File: src/rtl/phys_reg_file.sv
// Physical register file with per-register ready bits (scoreboard).
// Written by the Execute writeback port, busy-marked by Rename,
// read through two registered ports by Issue.
// Optional feature: define WB_BYPASS_EN to forward a same-cycle
// writeback onto a read port instead of returning the pre-edge value.
module phys_reg_file #(
  parameter int NUM_PREGS = 64
) (
  input  logic                         i_clk,
  input  logic                         i_rst,
  input  logic                         i_ex_valid,
  input  logic [31:0]                  i_ex_dst_val,
  input  logic [$clog2(NUM_PREGS)-1:0] i_ex_dst_index,
  input  logic                         i_alloc_valid,
  input  logic [$clog2(NUM_PREGS)-1:0] i_alloc_index,
  input  logic                         i_flush,
  input  logic                         i_rd0_en,
  input  logic [$clog2(NUM_PREGS)-1:0] i_rd0_index,
  output logic [31:0]                  o_rd0_val,
  output logic                         o_rd0_ready,
  input  logic                         i_rd1_en,
  input  logic [$clog2(NUM_PREGS)-1:0] i_rd1_index,
  output logic [31:0]                  o_rd1_val,
  output logic                         o_rd1_ready
);

  localparam int PW = $clog2(NUM_PREGS);

  logic [31:0]          r_regs [NUM_PREGS];
  logic [NUM_PREGS-1:0] r_ready;
  logic [31:0]          r_rd0Val;
  logic                 r_rd0Ready;
  logic [31:0]          r_rd1Val;
  logic                 r_rd1Ready;

  logic                 w_wbHit;
  logic                 w_allocHit;
  logic [NUM_PREGS-1:0] w_readyNext;
  logic [31:0]          w_rd0Val;
  logic                 w_rd0Ready;
  logic [31:0]          w_rd1Val;
  logic                 w_rd1Ready;

  // Writes and allocs aimed at preg 0 are dropped so it stays a constant zero.
  assign w_wbHit    = i_ex_valid    && (i_ex_dst_index != '0);
  assign w_allocHit = i_alloc_valid && (i_alloc_index  != '0);

  // Next ready vector: writeback sets, alloc clears (alloc wins), flush sets all.
  always_comb begin
    w_readyNext = r_ready;
    if (w_wbHit)    w_readyNext[i_ex_dst_index] = 1'b1;
    if (w_allocHit) w_readyNext[i_alloc_index]  = 1'b0;
    if (i_flush)    w_readyNext = '1;
    w_readyNext[0] = 1'b1;
  end

  // Read data selection: stored state, or the in-flight writeback when bypass is built in.
  always_comb begin
    w_rd0Val   = r_regs[i_rd0_index];
    w_rd0Ready = r_ready[i_rd0_index];
    w_rd1Val   = r_regs[i_rd1_index];
    w_rd1Ready = r_ready[i_rd1_index];
`ifdef WB_BYPASS_EN
    if (w_wbHit && (i_rd0_index == i_ex_dst_index)) begin
      w_rd0Val   = i_ex_dst_val;
      w_rd0Ready = w_readyNext[i_rd0_index];
    end
    if (w_wbHit && (i_rd1_index == i_ex_dst_index)) begin
      w_rd1Val   = i_ex_dst_val;
      w_rd1Ready = w_readyNext[i_rd1_index];
    end
`endif
  end

  // Register array and scoreboard update; reset clears values and marks all ready.
  always_ff @(posedge i_clk) begin
    if (i_rst) begin
      for (int i = 0; i < NUM_PREGS; i++) begin
        r_regs[i] <= '0;
      end
      r_ready <= '1;
    end else begin
      if (w_wbHit) r_regs[i_ex_dst_index] <= i_ex_dst_val;
      r_ready <= w_readyNext;
    end
  end

  // Registered read ports; outputs hold between read requests.
  always_ff @(posedge i_clk) begin
    if (i_rst) begin
      r_rd0Val   <= '0;
      r_rd0Ready <= 1'b1;
      r_rd1Val   <= '0;
      r_rd1Ready <= 1'b1;
    end else begin
      if (i_rd0_en) begin
        r_rd0Val   <= w_rd0Val;
        r_rd0Ready <= w_rd0Ready;
      end
      if (i_rd1_en) begin
        r_rd1Val   <= w_rd1Val;
        r_rd1Ready <= w_rd1Ready;
      end
    end
  end

  assign o_rd0_val   = r_rd0Val;
  assign o_rd0_ready = r_rd0Ready;
  assign o_rd1_val   = r_rd1Val;
  assign o_rd1_ready = r_rd1Ready;

  logic w_unusedPw;
  assign w_unusedPw = (PW > 0);

endmodule

File: config.mk
export PLATFORM = asap7
export DESIGN_NAME = phys_reg_file
export DESIGN_NICKNAME = d
export VERILOG_FILES = /design/src/rtl/phys_reg_file.sv
export SDC_FILE = /design/constraint.sdc
export NUM_CORES = 2
export LEC_CHECK = 0
export ABC_AREA = 1
export BUFFER_PORTS_ARGS = -buffer_cell BUFx2_ASAP7_75t_R
export CAP_MARGIN = 20
export CORE_MARGIN = 2.5
export CORE_UTILIZATION = 35
export CORNER = BC
export CTS_CLUSTER_SIZE = 28
export DETAILED_ROUTE_END_ITERATION = 6
export SLEW_MARGIN = 10
export SYNTH_ARGS = -nofsm -noshare
export SYNTH_HDL_FRONTEND = slang
export SYNTH_SLANG_ARGS = --single-unit
File: constraint.sdc
# times in ps, capacitances in fF
create_clock -name i_clk -period 290 [get_ports i_clk]
set_input_delay 29 -clock i_clk [delete_from_list [all_inputs] [get_ports i_clk]]
set_output_delay 29 -clock i_clk [all_outputs]
set_load 1 [all_outputs]
# After elaboration in Yosys (flattened, before gate mapping)
# Memory sizes are Yosys's and may differ from the RTL's. A register that Yosys moved wholly into a read port is not among the register bits.
# Index checks and enable logic that the tools add are counted.
[classes]
addsub = 0
multipliers = 0
n_div = 0
magnitude_cmp = 6
n_eq_ne = 0
shift = 0
mux = 18
n_bitwise = 3
n_reduce_logical = 8
[ops]
columns = ["operator", "n"]
rows = [
  ["$mux W64", 2],
  ["$and A64 B64 Y64", 1],
  ["$not A64 Y64", 1],
  ["$or A64 B64 Y64", 1],
  ["$mux W32", 1],
  ["$reduce_or A32 Y1", 1],
  ["$lt A6 B7 Y1 const B", 4],
  ["$bmux W1 S6", 2],
  ["$demux W1 S6", 2],
  ["$ge A6 B1 Y1 const B", 2],
  ["$reduce_bool A6 Y1", 2],
  ["$mux W1", 10],
  ["$mux W6", 1],
  ["$logic_and A1 B1 Y1", 4],
  ["$reduce_or A2 Y1", 1],
]
[word_totals]
regBits = 66
latch_bits = 0
ram_bits = 2048
romBits = 0
input_bits = 63
n_memories = 1
[memory_table]
columns = ["name", "words", "word_bits", "read_ports", "rd_clocked_by_memory_dff", "wr", "line_no", "rtl"]
rows = [
  ["r_regs", 64, 32, 2, 2, 64, "29", "logic [31:0] r_regs [NUM_PREGS];"],
]

# Depth between registers and ports, before layout
[logic_depth]
depth_word = 8
depth_mapped = 13
mapped_depth_nobuf = 10

# Worst setup path before layout
# No wires, ideal clock.
[synth_path]
kind = "input -> register"
start = "input i_rd1_index[1]"
end = "register r_rd1Val[2], in the netlist o_rd1_val[2] (read register of r_regs)"
t_arrival_ps = 179.9
t_required_ps = 274.8
slack_ps = 94.9
stages = 12
cell_sequence = "BUFx3 INVx3 BUFx6f BUFx6f BUFx6f OA21x2 NAND2x1 AOI21x1 OAI21x1 NAND3x1 AOI21x1 AOI21x1"
[synth_rtl]
columns = ["element", "line_no", "rtl"]
rows = [
  ["start, declared", "22", "input logic [$clog2(NUM_PREGS)-1:0] i_rd1_index,"],
  ["end, declared", "33", "logic [31:0] r_rd1Val;"],
]

==> results.sh <==
export IMPL_status="finished clean"
export IMPL_synth_lib_cells_used_distinct=33
export IMPL_placeableCoreArea_um2=5570
export IMPL_synthesis_area_per_instance_um2=0.121
export IMPL_synth_most_common_cell="NAND2x1_ASAP7_75t_R"
export IMPL_design_die_area_um2=6360
export IMPL_start_kind="input port"
export IMPL_max_vdd_ir_drop_v=0.00786
export IMPL_ys_seq_area_share_pct=32.0
export IMPL_synth_seq_cells=2145
export IMPL_clock_tree_buffer_depth=4
export IMPL_yosys_area_share_xor_xnor_pct=0
export IMPL_area_growth_syn_to_layout_pct=6.55
export IMPL_die_y_um=79.7
export IMPL_finalPower_uw=26600
export IMPL_timing_hold_worst_class="in2reg"
export IMPL_yosys_area_share_simple_pct=17.3
export IMPL_post_route_min_period_ps=252
export IMPL_first_global_vias=128000
export IMPL_fp_dieW_um=79.7
export IMPL_grt_start_max_net_pins=74
export IMPL_wirelength_mm=67.2
export IMPL_post_cts_setup_buffer_count=0
export IMPL_via_count_of_the_routed_design=155000
export IMPL_yosysWarningCount=1
export IMPL_number_of_hold_repair_buffers_added_at_the_cts_stage=397
export IMPL_synthTopCellsByCount="2226 x NAND2x1_ASAP7_75t_R, 2145 x DFFHQNx1_ASAP7_75t_R, 2089 x INVx1_ASAP7_75t_R, 1600 x OAI21x1_ASAP7_75t_R, 1541 x AO22x1_ASAP7_75t_R"
export IMPL_yosys_area_top_type="DFFHQNx1_ASAP7_75t_R"
export IMPL_synth_top_cell_area_share_pct=32.0
export IMPL_path_class="in2reg"
export IMPL_sinks_on_clock_net=2145
export IMPL_clock_latency_at_the_later_pin_of_the_worst_skew_pair_ps=110
export IMPL_power_leakage_uw=1.31
export IMPL_cp_data_arrival_time_ps=346
export IMPL_synth_top_cells_by_area="DFFHQNx1_ASAP7_75t_R 32%, AO22x1_ASAP7_75t_R 10%, NAND2x1_ASAP7_75t_R 10%, OAI21x1_ASAP7_75t_R 9.5%, AOI21x1_ASAP7_75t_R 8.9%"
export IMPL_final_max_slew_violation_count=0
export IMPL_final_standard_cell_utilization_of_the_core_pct=37.4
export IMPL_tritoncts_num_buffers=117
export IMPL_final_period_utilization_pct=86.8
export IMPL_ant_diodes=0
export IMPL_path_clk_slew_ps=15
export IMPL_cts_tree="done"
export IMPL_post_synth_inst_count=16100
export IMPL_required_ps=385
export IMPL_yosys_most_used_dff="DFFHQNx1_ASAP7_75t_R"
export IMPL_rsz0062_at_grt="false"
export IMPL_final_layout_size_suffix_gt1_share_pct=16.7
export IMPL_synthAdderAreaFrac_pct=0
export IMPL_relative_slew_slack_pct=9.07
export IMPL_cts_root_buffer_cell="BUFx16f_ASAP7_75t_R"
export IMPL_finalHoldViolations=0
export IMPL_finClkSkew_ps=11.9
export IMPL_power_density_cell_area_nw_per_um2=12800
export IMPL_grt_overflow_total=0
export IMPL_maxCapViolCount=0
export IMPL_worstSetupEndpointType="flop"
export IMPL_post_synthesis_compound_gate_area_fraction_pct=39.3
export IMPL_initial_utilization_pct=35.1
export IMPL_grt_pass1_wl_mm=92.0
export IMPL_postSynthNetCount=16200
export IMPL_worst_path_max_fanout=51
export IMPL_maxClockFrequency_mhz=3970
export IMPL_input_output_buffers=128
export IMPL_layout_nets=16400
export IMPL_worst_pin_slew_ps=291
export IMPL_core_rowCount=276
export IMPL_drt_iter0_markers=2539
export IMPL_route_detailed_drc=0
export IMPL_dp_hpwl_mm=47.6
export IMPL_cts_resized_gates=0
export IMPL_gr_usage_all_layers_pct=12.2
export IMPL_synth_async_reset_ratio_pct=0
export IMPL_average_wire_per_standard_cell_um=3.89
export IMPL_syn_cell_area_um2=1950
export IMPL_final_design_area_no_fill_um2=2080
export IMPL_synth_comb_area_leader="compound AO/OA/AOI/OAI gates"
export IMPL_firstDrtPassIters=5
export IMPL_detail_route_vias_per_cell=8.97
export IMPL_htree_num_levels=3
export IMPL_io_pins=129
export IMPL_preCtsSetupSlack_ps=-6.83
export IMPL_finalSetupViolations=0
export IMPL_worst_slack_ps=38.3
export IMPL_dpl_instance_area_um2=1980
export IMPL_antenna_left=0
export IMPL_place_congestion=0.616
-- cell usage in the layout, fill, tap and decap left out, drive strengths merged, types with 14 or more instances in the layout --
master	n
NAND2	2234
AO22	1541
NOR3	33
NOR2	937
OA21	388
AND2	454
BUF	1811
AND3	105
NAND3	23
OAI21	1600
INV	2124
AOI21	1494
AO21	941
OR2	14
DFFHQN	2145
OAI22	568
-- routing by layer --
layer / track usage [%] / up-vias / routed length, µm
M7: 0.0914 / - / 67
M6: 0.00289 / 6 / 24
M5: 2.02 / 25 / 1760
M4: 4.01 / 894 / 8660
M3: 25.2 / 11200 / 32800
M2: 27.6 / 88600 / 23800
M1: - / 54100 / -
-- cell families (layout without fill, tap and decap cells) --
group | count (synthesis) | after routing
AO/OA/AOI/OAI | 6538 | 6538
buffers and inverters | 3648 | 3942
flip-flops | 2145 | 2145
AND/OR/NAND/NOR | 3810 | 3810
-- power breakdown --
part | internal (µW) | switching (µW)
clock | 6870 | 4480
sequential | 11200 | 59.9
combinational | 1280 | 2730
total | 19400 | 7270
-- registers in the layout (all words and copies together) (netlist names) --
register and cells:
r_ready 63, o_rd1_ready 1, o_rd0_ready 1, o_rd0_val 32, r_regs 2016, o_rd1_val 32
-- worst paths after layout --
path | startpoint | to | slack (ps) | depth (start not counted)
worst min register to register | r_regs[49][8] | r_regs[49][8] | 36 | 1
worst max-delay path | i_rd1_index[1] | o_rd1_val[4] | 38 | 13
worst max register to register | r_regs[16][8] | o_rd1_val[8] | 93 | 12
worst min-delay path | i_ex_dst_val[14] | r_regs[10][14] | 24 | 7
-- area by class of cell --
cell class | count | area (µm²)
Fill cell | 26600 | 3480
Clock buffer | 172 | 65.3
Clock inverter | 37 | 5.23
Timing Repair Buffer | 1639 | 162
Multi-Input combinational cell | 10300 | 1110
Sequential cell | 2145 | 625
Inverter | 2094 | 92.5
Tap cell | 830 | 24.2
-- through the flow --
step | setup TNS (ps) | hold WS, ps | instances
2_1_floorplan | 0 | 29.3 | 16100
3_3_place_gp | -5.29 | 35.9 | 16700
3_5_place_dp | -8.79 | 35.8 | 16700
4_1_cts | 0 | 0.0527 | 17300
5_1_grt | 0 | 19.5 | 17300
6_report | 0 | 24.0 | 17300
-- worst max-delay path: stages --
cell,delay [ps]
BUFx2_ASAP7_75t_R,11
BUFx8_ASAP7_75t_R,19
BUFx3_ASAP7_75t_R,38
BUFx6f_ASAP7_75t_R,28
AO21x1_ASAP7_75t_R,37
AOI21x1_ASAP7_75t_R,11
OAI21x1_ASAP7_75t_R,11
AOI21x1_ASAP7_75t_R,14
BUFx2_ASAP7_75t_R,18
OAI21x1_ASAP7_75t_R,7
BUFx2_ASAP7_75t_R,17
AOI21x1_ASAP7_75t_R,7
BUFx2_ASAP7_75t_R,14
No activity file was read; power rests on OpenSTA's default activity.
